**config.mk**
```make
export PLATFORM = ihp-sg13g2
export DESIGN_NAME = lvds_pattern_gen
export DESIGN_NICKNAME = d
export VERILOG_FILES = /design/src/rtl/lvds_pattern_gen.sv
export SDC_FILE = /design/constraint.sdc
export NUM_CORES = 1
export LEC_CHECK = 0
export BUFFER_PORTS_ARGS = -buffer_cell sg13g2_buf_2
export CORE_UTILIZATION = 53
export DETAILED_ROUTE_END_ITERATION = 8
export MAX_ROUTING_LAYER = Metal4
export PLACE_DENSITY = 0.85
export SETUP_SLACK_MARGIN = 0.4
export SLEW_MARGIN = 20
export SYNTH_ARGS = -nofsm -noshare
export SYNTH_HDL_FRONTEND = slang
export SYNTH_SLANG_ARGS = --single-unit
```
**constraint.sdc**
```tcl
create_clock -name clk50 -period 1 [get_ports clk50]
set_input_delay 0.1 -clock clk50 [delete_from_list [all_inputs] [get_ports clk50]]
set_output_delay 0.1 -clock clk50 [all_outputs]
set_load 0.01 [all_outputs]
```
**src/rtl/lvds_pattern_gen.sv**
```systemverilog
// lvds_pattern_gen
// Test-pattern source for the LVDS serializer transmit path. Every enabled
// clock it emits one parallel word of NR_CHAN x BITS_PER_CHAN bits. Each
// channel selects its own pattern: constant, framed A/B, alternating A/~A,
// counter, PRBS7 or walking-one.
//
// Ports
//   clk50       serializer parallel clock, rising edge
//   reset_n     asynchronous active-low reset
//   enable      advance one word per cycle while high
//   mode        per-channel mode, channel c at [3c+2:3c]
//   pattern_a   per-channel pattern A, channel c at [B*c+B-1:B*c]
//   pattern_b   per-channel pattern B, same layout
//   tx_data     registered word to the serializer, same layout
//   tx_valid    tx_data was updated on the last edge
//   frame_start tx_data holds word 0 of a frame
//
// Handshake: there is no ready. tx_valid is a one-cycle qualifier that is
// high exactly on cycles following an enabled edge. While enable is low,
// tx_data and frame_start hold their previous values and tx_valid is 0.
module lvds_pattern_gen #(
  parameter int NR_CHAN       = 4,
  parameter int BITS_PER_CHAN = 6,
  parameter int FRAME_LEN     = 2
) (
  input  logic                              clk50,
  input  logic                              reset_n,
  input  logic                              enable,
  input  logic [3*NR_CHAN-1:0]              mode,
  input  logic [BITS_PER_CHAN*NR_CHAN-1:0]  pattern_a,
  input  logic [BITS_PER_CHAN*NR_CHAN-1:0]  pattern_b,
  output logic [BITS_PER_CHAN*NR_CHAN-1:0]  tx_data,
  output logic                              tx_valid,
  output logic                              frame_start
);

  localparam int B      = BITS_PER_CHAN;
  localparam int W      = BITS_PER_CHAN * NR_CHAN;
  localparam int WIDX_W = $clog2(FRAME_LEN);
  localparam logic [WIDX_W-1:0] LAST_IDX = WIDX_W'(FRAME_LEN - 1);

  // Frame position and config shadow registers
  logic [WIDX_W-1:0]    widx;
  logic [3*NR_CHAN-1:0] mode_sh;
  logic [W-1:0]         pat_a_sh;
  logic [W-1:0]         pat_b_sh;

  // Generators. Every channel's generator advances identically on each
  // enabled edge from the same reset value, so a single copy serves them all.
  logic [B-1:0] cnt;
  logic [B-1:0] walk;
  logic [6:0]   lfsr;

  logic                 frame_first;
  logic [3*NR_CHAN-1:0] eff_mode;
  logic [W-1:0]         eff_a;
  logic [W-1:0]         eff_b;
  logic [W-1:0]         word_next;
  logic [B-1:0]         prbs_word;
  logic [6:0]           lfsr_next;
  logic [6:0]           lfsr_s;
  logic                 lfsr_fb;

  assign frame_first = (widx == '0);

  // On word 0 the live inputs are used directly: they are captured into the
  // shadows on the same edge, so the shadow copy is not valid until word 1.
  assign eff_mode = frame_first ? mode      : mode_sh;
  assign eff_a    = frame_first ? pattern_a : pat_a_sh;
  assign eff_b    = frame_first ? pattern_b : pat_b_sh;

  // PRBS7 runs BITS_PER_CHAN steps per word; word bit k is the feedback bit
  // produced by step k.
  always_comb begin
    lfsr_s    = lfsr;
    lfsr_fb   = 1'b0;
    prbs_word = '0;
    for (int k = 0; k < B; k++) begin
      lfsr_fb      = lfsr_s[6] ^ lfsr_s[5];
      prbs_word[k] = lfsr_fb;
      lfsr_s       = {lfsr_s[5:0], lfsr_fb};
    end
    lfsr_next = lfsr_s;
  end

  for (genvar c = 0; c < NR_CHAN; c++) begin : g_chan
    logic [2:0]   ch_mode;
    logic [B-1:0] ch_a;
    logic [B-1:0] ch_b;
    logic [B-1:0] ch_word;

    assign ch_mode = eff_mode[3*c +: 3];
    assign ch_a    = eff_a[B*c +: B];
    assign ch_b    = eff_b[B*c +: B];

    always_comb begin
      ch_word = '0;
      case (ch_mode)
        3'd0:    ch_word = ch_a;
        3'd1:    ch_word = frame_first ? ch_a : ch_b;
        3'd2:    ch_word = widx[0] ? ~ch_a : ch_a;
        3'd3:    ch_word = cnt;
        3'd4:    ch_word = prbs_word;
        3'd5:    ch_word = walk;
        default: ch_word = '0;
      endcase
    end

    assign word_next[B*c +: B] = ch_word;
  end

  always_ff @(posedge clk50 or negedge reset_n) begin
    if (!reset_n) begin
      widx        <= '0;
      mode_sh     <= '0;
      pat_a_sh    <= '0;
      pat_b_sh    <= '0;
      cnt         <= '0;
      walk        <= B'(1);
      lfsr        <= 7'h7F;
      tx_data     <= '0;
      tx_valid    <= 1'b0;
      frame_start <= 1'b0;
    end else if (enable) begin
      if (frame_first) begin
        mode_sh  <= mode;
        pat_a_sh <= pattern_a;
        pat_b_sh <= pattern_b;
      end
      widx        <= (widx == LAST_IDX) ? '0 : widx + 1'b1;
      cnt         <= cnt + 1'b1;
      walk        <= {walk[B-2:0], walk[B-1]};
      lfsr        <= lfsr_next;
      tx_data     <= word_next;
      tx_valid    <= 1'b1;
      frame_start <= frame_first;
    end else begin
      tx_valid    <= 1'b0;
    end
  end

endmodule

```
; Word level (Yosys, flattened, before mapping)
; Cells that the tools add are included.
[word_totals]
ff_bits = 106
latchBits = 0
mem_bits_rw = 0
rom_bits = 0
output_inout_bits = 26
mem_count = 0
[op_classes]
n_addsub = 2
multipliers = 0
div_mod_pow = 0
magnitude_cmp = 0
eq_ne = 20
shifts = 0
mux = 17
bitwise_logic = 11
reduce_logical = 4
[op_table]
columns = operator, n
row1 = $pmux 6 s6, 4
row2 = $mux 24, 2
row3 = $mux 6, 8
row4 = $eq 3x2->1 const B, 8
row5 = $eq 3x3->1 const B, 8
row6 = $not 6->6, 4
row7 = $eq 3x1->1 const B, 4
row8 = $logic_not 3->1, 4
row9 = $mux 12, 1
row10 = $add 6x1->6 const B, 1
row11 = $xor 1x1->1, 6
row12 = $mux 1, 2
row13 = $add 1x1->1 const B, 1
row14 = $not 1->1, 1

; Longest topological paths before layout
; Gate-level depths: netlist of run 1.
[logic_depth]
depth_word = 4
mapped_depth = 8
depth_no_buf = 5

; Worst setup path before layout of run 1
; No wires, ideal clock.
[synth_timing]
path_type = register to register
from = register frame_start (netlist name)
to = register tx_data[22]
setup_time_ns = 0.122
arrival_ns = 1.012
required_ns = 0.878
slack_ns = -0.134
path_stages_with_launch = 8
path_buffers = 2
period_less_slack_ns = 1.134
cell_sequence = dfrbpq_1 buf_16 mux2_2 buf_8 and2_1 o21ai_1 nand4_1 mux2_1
[synth_rtl]
columns = item, line
row1 = end signal: assignment, 134  ; tx_data <= word_next;
row2 = end: declaration, 32  ; output logic [BITS_PER_CHAN*NR_CHAN-1:0] tx_data,

==> summary.md, run 1 <==
| Metric | Value |
|---|---|
| Die ar. | `34100 um^2` |
| Synth Warn # | `1` |
| Minimum clock period | `1.23 ns` |
| Count of final hold-check violations | `0` |
| Die Wd | `185 um` |
| RSZ-0062 raised after global routing | `true` |
| Clock network power share | `14.8%` |
| Initial antenna violation count | `0` |
| Failing checks | `fanout limit, setup timing` |
| Fin Hold WS | `around 0.028 ns` |
| Pins over their fanout limit | `1` |
| Syn Std Cell Area | `between 10000 and 15000 um^2` |
| Io pins | `89` |
| Routing usage on Metal2 | `between 30% and 40%` |
| Grt Metal4 use | `between 1.5 and 2%` |
| Initial DRC count | `913` |
| Pin count of the biggest net entering global routing | `17` |
| Post-synthesis sequential area ratio | `43.3%` |
| Max incr delay on CP | `0.24 ns` |
| Fin util | `around 74%` |
| Number of global-route vias before repair | `6521` |
| Slew HR | `87.0%` |
| Leak | `0.539 uW` |
| CP cell instances | `buf_8, nand2b_1, o21ai_1, buf_2, a22oi_1, mux2_1, a22oi_1` |
| Outcome | `complete, but fails checks` |
| Cts bufs inserted | `17` |
| HP Class | `input pin to flip-flop` |
| Critical Path RT | `1.18 ns` |
| Antenna diodes | `0` |
| DRT Wirelength | `36200 um` |
| Yosys reg bits | `105` |
| Type of the worst setup path | `flip-flop to flip-flop` |
| Peak Freq | `0.811 GHz` |
| CP dominant cell by count | `a22oi_1` |
| Fin nets | `about 1100` |
| Internal | `17100 uW` |
| GRT Total Usage | `16.7%` |
| Fillers | `approximately 820` |
| Cell count after synthesis | `684` |
| CP delay by family, top | `compound AO/OA/AOI/OAI gates` |
| Grt peak-use layer | `Metal2` |
| Data arrival, critical path | `1.41 ns` |
| Max cap viols | `0` |
| TritonCTS clock tree | `built` |
| Port Buffers | `between 80 and 90` |
| Max Transition Viols Final | `0` |
| Kind of end point of the critical path | `flip-flop` |
| Worst-path fanout max | `8` |
| Reg clk slew, reported paths | `0.03 ns` |
| Metal3 Usage GRT | `between 10% and 20%` |
| CP Buf/Inv Count | `2` |
| Sequential power share | `39.5%` |
| Post-DP HPWL | `20000 um` |
| DRT Pass-1 Iters | `5` |
| GRT overflow | `0` |
| Starting Density | `a little over half` |
| Share of cells above drive strength 1 | `26.2%` |
| Switching part of the total | `approximately a third` |
| Peak VDD IR | `22900 uV` |
| GPL Wtd Cong | `around 0.63` |
| Crit start category | `flip-flop` |
| Post-detailed-route wirelength per cell | `35.9 um` |
| Setup Skew | `0.00975 ns` |
| Row cnt | `39` |
| Drc violations | `0` |
| ANT nets after route | `0` |
| Max Root-Sink Buffers | `2` |
| CTS H-tree lvls | `4` |
| Sw power | `roughly 8000 uW` |
| Skew-Pair Late Insertion Delay | `approximately 0.31 ns` |
| Worst slew pin tran | `0.326 ns` |
| Netlist cell types | `34` |
| Total number of vias | `7373` |
| Final setup viols | `81` |
| Pwr Density | `1550 nW/um^2` |
| Root Driver | `buf_8` |
| Setup ws final | `-0.234 ns` |
| Die height | `185 um` |
| Area delta synth->final | `36.7%` |
| Core footprint | `approximately 22000 um^2` |
| Via density per instance | `7.31` |
| Tcrit/Tclk final | `123%` |
| Synthesized area per cell | `17.4 um^2` |
| Slowest stage cell, crit path | `dfrbpq_2` |
| Combinational share of power | `between 40% and 50%` |
| First-pass GRT wire length | `46500 um` |
| Well Taps | `0` |
| Syn_nets | `747` |
| Clk sinks | `105` |
-- final timing paths --
path                                from      endpoint  slack [ns]  cells past startpoint
setup / recovery             frame_start    tx_data[7]       -0.23                      7
max in group asynchronous        reset_n   tx_data[12]        0.52                      3
min in group asynchronous        reset_n        cnt[4]        0.10                      1
setup reg to reg             frame_start    tx_data[7]       -0.23                      7
hold reg to reg              tx_data[13]   tx_data[13]        0.31                      2
hold / removal             pattern_a[22]  pat_a_sh[22]        0.03                      2
-- per-layer routing --
metal / wire, um / vias up
Metal1: - / 3129
Metal4: 5450 / 0
Metal3: 14300 / 766
Metal2: 16400 / 3478
Metal5: 0 / -
-- state kept, by name (all words and copies together), names as in the netlist --
| name | cells |
|---|---|
| frame_start | 1 |
| walk | 6 |
| mode_sh | 12 |
| pat_b_sh | 24 |
| tx_data | 24 |
| pat_a_sh | 24 |
| tx_valid | 1 |
| lfsr | 7 |
| cnt | 6 |
-- per-stage QoR --
| stage | worst slack (ns) | TNS (ns) | instance area [um^2] | std cells | power [uW] |
|---|---|---|---|---|---|
| after CTS | -0.115 | -1.93 | 15400 | 966 | 22900 |
| after global routing | -0.307 | -9.26 | 16200 | 1008 | 26100 |
| after global placement | -0.109 | -1.58 | 13400 | 876 | 17900 |
| final | -0.234 | -7.65 | 16200 | 1008 | 25200 |
| after detailed placement | -0.133 | -2.13 | 13400 | 876 | 18100 |
| after floorplan | -0.0505 | -0.181 | 12300 | 684 | 15900 |
-- worst register-to-register path, stage by stage, from the launching register on --
cell and delay [ns]:
dfrbpq_2 0.24, buf_8 0.11, nand2b_1 0.09, o21ai_1 0.13
buf_2 0.17, a22oi_1 0.13, mux2_1 0.17, a22oi_1 0.07
-- layout by cell type (no fill, tap or decap), types with 7 or more instances in the layout --
cell type	netlist	final
buf_1	15	142
buf_2	21	119
mux2_1	108	106
dfrbpq_1	105	81
a22oi_1	44	44
buf_8	8	43
dlygate4sd3_1	0	43
nor2_1	49	41
inv_1	39	40
nand2_1	34	32
a21oi_1	35	32
o21ai_1	29	29
dfrbpq_2	0	24
nand3_1	23	23
nand2b_1	21	21
a221oi_1	20	20
buf_16	2	20
nor2b_1	21	16
xnor2_1	15	15
xor2_1	12	12
and2_1	13	12
buf_4	13	10
nor2_2	0	8
nor2b_2	3	8
nand3b_1	8	8
nor3_2	0	8
nor3_1	16	8
and3_1	7	7
-- what timing repair did --
action,in CTS,in global routing
setup endpoints to repair,124,127
pin swaps,11,33
gates resized for setup,63,71
hold endpoints to repair,32,11
hold buffers,32,11
setup buffers,34,31
-- Yosys cell counts --
cell type      instances  area, um^2
a21o_1                 6        76.2
a21oi_1               35         318
a221oi_1              20         290
a22oi_1               44         477
and2_1                13         118
and3_1                 7        88.9
and4_1                 1        14.5
buf_1                 15         109
buf_16                 2        90.7
buf_2                 21         191
buf_4                 13         189
buf_8                  8         189
dfrbpq_1             105        5140
dlygate4sd2_1          1        14.5
inv_1                 39         212
inv_2                  2        14.5
mux2_1               108        1960
mux2_2                 4        79.8
mux4_1                 2        76.2
nand2_1               34         247
nand2b_1              21         191
nand3_1               23         209
nand3b_1               8         102
nand4_1                1        10.9
nor2_1                49         356
nor2b_1               21         191
nor2b_2                3        38.1
nor3_1                16         145
nor4_1                 2        21.8
nor4_2                 2        43.5
o21ai_1               29         263
or2_1                  2        18.1
xnor2_1               15         218
xor2_1                12         174
-- cell families (layout without fill, tap and decap cells) --
logic type                after synthesis  count (layout)  synth area share, %
AOI/OAI and AO/OA                     134             134                 12.0
xor gates and xnor gates               27              27                 3.30
buffers and inverters                 101             425                 8.49
DFF                                   105             105                 43.3
muxes                                 114             114                 17.8
and+or+nand+nor                       203             203                 15.1
-- area by class of cell --
| cell class | instances | area (um^2) | area share [%] |
|---|---|---|---|
| multi-input cells | 478 | 5880 | 36.2 |
| flip-flops and latches | 105 | 5190 | 32.0 |
| repair buffers | 360 | 4130 | 25.4 |
| clock buffers | 17 | 749 | 4.62 |
| inverters | 41 | 249 | 1.53 |
| clock inverters | 7 | 38.1 | 0.235 |
-- power by group through the flow --
stage                     Sequential, uW  Clock, uW  Combinational [uW]
after global placement              9670          0                8220
after floorplan                     9200          0                6750
after CTS                           9700       3690                9490
after global routing               10100       3910               12100
final                               9950       3730               11500
after detailed placement            9710          0                8400
Note: power is estimated with default switching activity, not from simulation.
==> run 2: changes to the inputs <==
==> constraint.sdc (replaced) <==
create_clock -name clk50 -period 1.1 [get_ports clk50]
set_input_delay 0.11 -clock clk50 [delete_from_list [all_inputs] [get_ports clk50]]
set_output_delay 0.11 -clock clk50 [all_outputs]
set_load 0.01 [all_outputs]
==> run 2 against run 1 <==
The run still ends with fanout limit, setup timing unresolved. Combinational power is 19% lower. Count of clock-buffer cells in the layout unchanged. Flip-flop and latch count is the same. Register-to-register slack gained 0.11 ns. Core utilization shrank 3.8 points. Sequential share of layout area is 1.6 points higher. Sequential power fell by 9.3%. Maximum frequency up 0.89%. Critical path type unchanged. Critical endpoint is now tx_data[2]. Hold slack worse by 0.010 ns. Clock power down 10%.
==> summary.md, run 2 (synthesis results as in run 1) <==
| Metric | Value |
|---|---|
| Most frequent cells in the layout | `buf_1, buf_2, mux2_1, dfrbpq_1, inv_1 (was buf_1, buf_2, mux2_1, dfrbpq_1, a22oi_1)` |
| Setup TNS Final | `-1.26 ns (was -7.65 ns)` |
| Place WS | `-0.0250 ns (was -0.133 ns)` |
| Biggest regs | `pat_a_sh (24), pat_b_sh (24), tx_data (24) (unchanged)` |
| DRT Pass-1 Iters | `7 (was 5)` |
| Row cnt | `39 (unchanged)` |
| Die ar. | `34100 um^2 (unchanged)` |
| Well Taps | `0 (unchanged)` |
| Leak | `0.566 uW (was 0.539 uW)` |
| Number of global-route vias before repair | `6185 (was 6521)` |
| Cts bufs inserted | `17 (unchanged)` |
| Worst slew pin tran | `0.313 ns (was 0.326 ns)` |
| Die height | `185 um (unchanged)` |
| RSZ-0062 raised after global routing | `true (unchanged)` |
| R2r setup slk | `-0.12 ns (was -0.23 ns)` |
| Pwr Density | `1410 nW/um^2 (was 1550 nW/um^2)` |
| Metal4 wire len | `3380 um (was 5450 um)` |
| Wire length on Metal2 | `14900 um (was 16400 um)` |
| Setup ws final | `-0.123 ns (was -0.234 ns)` |
| Pins over their fanout limit | `1 (unchanged)` |
| Share of cells above drive strength 1 | `24.6% (was 26.2%)` |
| TritonCTS clock tree | `built (unchanged)` |
| Fin nets | `1010 (was 1066)` |
| ANT nets after route | `0 (unchanged)` |
| Data arrival, critical path | `1.39 ns (was 1.41 ns)` |
| Via density per instance | `6.85 (was 7.31)` |
| Tcrit/Tclk final | `111% (was 123%)` |
| Max incr delay on CP | `0.25 ns (was 0.24 ns)` |
| Area delta synth->final | `29.7% (was 36.7%)` |
| Post-route cell area | `15400 um^2 (was 16200 um^2)` |
| Setup Skew | `0.00406 ns (was 0.00975 ns)` |
| Starting Density | `54.0% (unchanged)` |
| Max Transition Viols Final | `0 (unchanged)` |
| Kind of end point of the critical path | `flip-flop (unchanged)` |
| Area of placed instances | `13200 um^2 (was 13400 um^2)` |
| Peak VDD IR | `12300 uV (was 22900 uV)` |
| Slowest stage cell, crit path | `dfrbpq_2 (unchanged)` |
| Slew HR | `87.5% (was 87.0%)` |
| Max Root-Sink Buffers | `2 (unchanged)` |
| CP cell instances | `buf_8, buf_1, buf_2, mux2_1, mux2_1, a221oi_1, a22oi_1 (was buf_8, nand2b_1, o21ai_1, buf_2, a22oi_1, mux2_1, a22oi_1)` |
| Root Driver | `buf_8 (unchanged)` |
| Outcome | `complete, but fails checks (unchanged)` |
| Type of the worst setup path | `flip-flop to flip-flop (unchanged)` |
| Routed wl Metal3 | `12300 um (was 14300 um)` |
| CP delay by family, top | `multiplexers (was compound AO/OA/AOI/OAI gates)` |
| Final setup viols | `23 (was 81)` |
| Failing checks | `fanout limit, setup timing (unchanged)` |
| Pin count of the biggest net entering global routing | `17 (unchanged)` |
| Antenna diodes | `0 (unchanged)` |
| CP Buf/Inv Count | `3 (was 2)` |
| Initial DRC count | `573 (was 913)` |
| Core footprint | `22000 um^2 (unchanged)` |
| Io pins | `89 (unchanged)` |
| Commonest non-fill, non-tap cell in the layout | `buf_1 (unchanged)` |
| Initial antenna violation count | `0 (unchanged)` |
| Total number of vias | `6524 (was 7373)` |
| Reg clk slew, reported paths | `0.03 ns (about the same)` |
| Port Buffers | `88 (unchanged)` |
| Count of final hold-check violations | `0 (unchanged)` |
| Peak Freq | `0.818 GHz (was 0.811 GHz)` |
| GPL Wtd Cong | `0.672 (was 0.630)` |
| Max cap viols | `0 (unchanged)` |
| Critical Path RT | `1.27 ns (was 1.18 ns)` |
| Die Wd | `185 um (unchanged)` |
| First-pass GRT wire length | `44000 um (was 46500 um)` |
| Worst-path fanout max | `8 (unchanged)` |
| GRT Total Usage | `15.7% (was 16.7%)` |
| Skew-Pair Late Insertion Delay | `0.30 ns (was 0.31 ns)` |
| Minimum clock period | `1.22 ns (was 1.23 ns)` |
| Post-DP HPWL | `20200 um (was 20000 um)` |
| Drc violations | `0 (unchanged)` |
| Post-detailed-route wirelength per cell | `32.1 um (was 35.9 um)` |
| GRT overflow | `0 (unchanged)` |
| Fin Hold WS | `0.0180 ns (was 0.0280 ns)` |
| Clk sinks | `105 (unchanged)` |
| CTS H-tree lvls | `4 (unchanged)` |
| DRT Wirelength | `30600 um (was 36200 um)` |
| CP dominant cell by count | `mux2_1 (was a22oi_1)` |
| Crit start category | `flip-flop (unchanged)` |
| HP Class | `input pin to flip-flop (unchanged)` |
## run 2: changes by cell type in the layout (fill, tap and decap cells not counted), moves of 5 or more
cell           delta
inv_1             +5
dfrbpq_2          -7
dlygate4sd3_1    -17
buf_2             -7
dfrbpq_1          +7
buf_1            -21
## run 2: report_power, final
| group | internal, uW | switching, uW |
|---|---|---|
| sequential | 7760 | 1250 |
| combinational | 5080 | 4240 |
| clock | 2200 | 1140 |
## run 2: worst paths after layout
path                          startpoint  cells after the start           end
hold reg to reg              tx_data[15]                      2   tx_data[15]
max in group asynchronous        reset_n                      3   pat_a_sh[3]
min in group asynchronous        reset_n                      1  pat_b_sh[19]
setup reg to reg             frame_start                      7    tx_data[2]
hold / removal             pattern_a[18]                      2  pat_a_sh[18]
setup / recovery             frame_start                      7    tx_data[2]
## run 2: worst register-to-register path, stage delays in order, from the launching register on
cell	delay [ns]
dfrbpq_2	0.25
buf_8	0.12
buf_1	0.08
buf_2	0.09
mux2_1	0.17
mux2_1	0.13
a221oi_1	0.17
a22oi_1	0.08
## run 2: layout make-up
cell class / instances / area [um^2]
flip-flops and latches: 105 / 5170
clock inverters: 7 / 38.1
repair buffers: 304 / 3350
fillers: 898 / 6600
clock buffers: 17 / 749
multi-input cells: 478 / 5870
inverters: 41 / 232
## run 2: per-stage QoR
| step | util [%] | total power, uW | cells |
|---|---|---|---|
| finish | 70.0 | 21700 | 952 |
| global route | 70.0 | 22600 | 952 |
| CTS | 68.1 | 20500 | 929 |
| detailed placement | 59.8 | 16200 | 845 |
| global placement | 59.8 | 16000 | 845 |
| floorplan | - | 14500 | 684 |
## run 2: routing by layer
metal	vias up	part of all wire (%)	GRT usage, %
Metal4	0	11	0.830
Metal5	-	0	-
Metal3	468	40	16.4
Metal1	3022	-	-
Metal2	3034	49	29.5
## run 2: repair_timing
action	in CTS	in global routing
setup buffers	35	22
pin swaps	26	22
resized for setup	61	45
gates cloned	0	0
setup endpoints to repair	113	119
endpoints found under the hold margin	25	1
hold buffers	25	1
==> run 3: changes to the inputs <==
--- a/config.mk
+++ b/config.mk
@@ -6,10 +6,10 @@
 export NUM_CORES = 1
 export LEC_CHECK = 0
 export BUFFER_PORTS_ARGS = -buffer_cell sg13g2_buf_2
-export CORE_UTILIZATION = 53
+export CORE_UTILIZATION = 35
 export DETAILED_ROUTE_END_ITERATION = 8
 export MAX_ROUTING_LAYER = Metal4
-export PLACE_DENSITY = 0.85
+export PLACE_DENSITY = 0.62
 export SETUP_SLACK_MARGIN = 0.4
 export SLEW_MARGIN = 20
 export SYNTH_ARGS = -nofsm -noshare
==> run 3 against run 2 <==
The flow still finishes with violations (fanout limit, setup timing). Sequential power down 2%. Design area grew 5.0%. Core utilization shrank 22 points. Flip-flop and latch count unchanged. Largest cell class unchanged. Largest power group unchanged. Highest routed layer unchanged.
==> summary.md, run 3 (synthesis results as in run 1) <==
| Metric | Value |
|---|---|
| Outcome | `complete, but fails checks (unchanged)` |
| Failing checks | `fanout limit, setup timing (unchanged)` |
| Skew-Pair Late Insertion Delay | `0.32 ns (was 0.30 ns)` |
| GPL Wtd Cong | `0.604 (was 0.672)` |
| Max Root-Sink Buffers | `2 (unchanged)` |
| Fin Hold WS | `0.0248 ns (was 0.0180 ns)` |
| Peak Freq | `0.857 GHz (was 0.818 GHz)` |
| Area delta synth->final | `36.2% (was 29.7%)` |
| Tcrit/Tclk final | `106% (was 111%)` |
| Worst-path fanout max | `8 (unchanged)` |
| Hold Crit Start | `pattern_a[18] (unchanged)` |
| Drc violations | `0 (unchanged)` |
| Place WS | `-0.0567 ns (was -0.0250 ns)` |
| Post-detailed-route wirelength per cell | `29.1 um (was 32.1 um)` |
| Crit start category | `flip-flop (unchanged)` |
| Via density per instance | `6.05 (was 6.85)` |
| Setup ws final | `-0.0674 ns (was -0.123 ns)` |
| Data arrival, critical path | `1.37 ns (was 1.39 ns)` |
| Reg area | `5170 um^2 (about the same)` |
| Clk sinks | `105 (unchanged)` |
| Cts bufs inserted | `17 (unchanged)` |
| HP Class | `input pin to flip-flop (unchanged)` |
| Well Taps | `0 (unchanged)` |
| GRT Total Usage | `10.9% (was 15.7%)` |
| CP startpoint | `frame_start (unchanged)` |
| Share of cells above drive strength 1 | `24.4% (was 24.6%)` |
| DRT Pass-1 Iters | `5 (was 7)` |
| Most frequent cells in the layout | `buf_1, buf_2, mux2_1, dfrbpq_1, a22oi_1 (was buf_1, buf_2, mux2_1, dfrbpq_1, inv_1)` |
| Die ar. | `48100 um^2 (was 34100 um^2)` |
| Final setup viols | `58 (was 23)` |
| Die height | `219 um (was 185 um)` |
| Core footprint | `33400 um^2 (was 22000 um^2)` |
| Row cnt | `48 (was 39)` |
| Post-DP HPWL | `21600 um (was 20200 um)` |
| DRT Wirelength | `28700 um (was 30600 um)` |
| Count of final hold-check violations | `0 (unchanged)` |
| TritonCTS clock tree | `built (unchanged)` |
| Worst r2r src | `frame_start (unchanged)` |
| Max cap viols | `0 (unchanged)` |
| Pins over their fanout limit | `1 (unchanged)` |
| Critical Path RT | `1.30 ns (was 1.27 ns)` |
| Type of the worst setup path | `flip-flop to flip-flop (unchanged)` |
| Setup Skew | `0.0254 ns (was 0.00406 ns)` |
| Pwr Density | `1370 nW/um^2 (was 1410 nW/um^2)` |
| Slew HR | `88.8% (was 87.5%)` |
| Antenna diodes | `0 (unchanged)` |
| Initial antenna violation count | `0 (unchanged)` |
| Max Transition Viols Final | `0 (unchanged)` |
| ANT nets after route | `0 (unchanged)` |
| Root Driver | `buf_8 (unchanged)` |
| Kind of end point of the critical path | `flip-flop (unchanged)` |
| Port Buffers | `88 (unchanged)` |
| Fillers | `1926 (was 898)` |
| Non-Filler Instances | `987 (was 952)` |
| Starting Density | `35.6% (was 54.0%)` |
| Placed cell count | `855 (was 845)` |
| Combinational share of power | `44.1% (was 43.0%)` |
| Biggest regs | `pat_a_sh (24), pat_b_sh (24), tx_data (24) (unchanged)` |
| Sequential power share | `40.2% (was 41.6%)` |
| Minimum clock period | `1.17 ns (was 1.22 ns)` |
| Internal | `15700 uW (was 15000 uW)` |
| Sw power | `6430 uW (was 6630 uW)` |
| Multi-input gate area | `5860 um^2 (was 5870 um^2)` |
| Worst slew pin tran | `0.280 ns (was 0.313 ns)` |
| Die Wd | `219 um (was 185 um)` |
| Switching part of the total | `29.1% (was 30.6%)` |
| Number of global-route vias before repair | `6071 (was 6185)` |
| Clock network power share | `15.7% (was 15.4%)` |
| Io pins | `89 (unchanged)` |
| Reg clk slew, reported paths | `0.03 ns (about the same)` |
| Peak VDD IR | `26100 uV (was 12300 uV)` |
| CTS H-tree lvls | `4 (unchanged)` |
| Leak | `1.21 uW (was 0.566 uW)` |
| First-pass GRT wire length | `42600 um (was 44000 um)` |
| Commonest non-fill, non-tap cell in the layout | `buf_1 (unchanged)` |
| Initial DRC count | `325 (was 573)` |
| RSZ-0062 raised after global routing | `true (unchanged)` |
| Pin count of the biggest net entering global routing | `17 (unchanged)` |
| Total number of vias | `5973 (was 6524)` |
| GRT overflow | `0 (unchanged)` |
| Fin nets | `1037 (was 1010)` |
run 3: what timing repair did:
| action | in CTS | in global routing |
|---|---|---|
| pin swaps | 24 | 23 |
| endpoints found under the setup margin | 116 | 113 |
| hold buffers | 31 | 5 |
| endpoints found under the hold margin | 31 | 5 |
| resized for setup | 76 | 33 |
| setup buffers | 47 | 17 |
run 3: power groups by stage:
stage / Combinational [uW] / Clock (uW) / Sequential, uW
floorplan: 6130 / 0 / 8360
global placement: 7610 / 0 / 8870
detailed placement: 7660 / 0 / 8880
CTS: 9030 / 3530 / 8860
global route: 10500 / 3680 / 9040
finish: 9740 / 3470 / 8880
run 3: critical path, stage by stage, from the launching register on:
cell and delay (ns):
dfrbpq_2 0.24, buf_8 0.11, buf_1 0.08, buf_8 0.08, nor2_2 0.08, buf_2 0.11, buf_8 0.08, buf_8 0.07
buf_16 0.07, mux2_1 0.15
run 3: stage by stage:
step / setup TNS (ns) / total power, uW / instance area, um^2 / utilization [%]
2_1_floorplan: 0 / 14500 / 12300 / -
3_3_place_gp: -0.591 / 16500 / 13400 / 40.0
3_5_place_dp: -0.895 / 16500 / 13400 / 40.0
4_1_cts: -0.121 / 21400 / 15700 / 47.1
5_1_grt: -2.99 / 23200 / 16200 / 48.5
6_report: -1.53 / 22100 / 16200 / 48.5
run 3: layout make-up:
type                       instances  area share [%]
multi-input combinational        478            36.2
sequential                       105            32.0
timing repair buffer             331            25.1
clock buffer                      25            4.99
inverter                          41            1.50
clock inverter                     7           0.235
run 3: path summary, 6_finish.rpt:
path,to,slack (ns),cells after the start
worst max-delay path,pat_a_sh[3],-0.07,9
worst min-delay path,pat_a_sh[18],0.02,2
worst max register to register,pat_a_sh[3],-0.07,9
worst min register to register,tx_data[16],0.31,2
max in group asynchronous,pat_b_sh[10],0.65,3
min in group asynchronous,pat_b_sh[20],0.07,1
run 3: per-layer routing:
layer | up-vias | global-route usage, % | wire length (um)
Metal5 | - | - | 0
Metal1 | 3084 | - | -
Metal4 | 0 | 0.256 | 983
Metal2 | 2744 | 19.7 | 15200
Metal3 | 145 | 12.3 | 12500
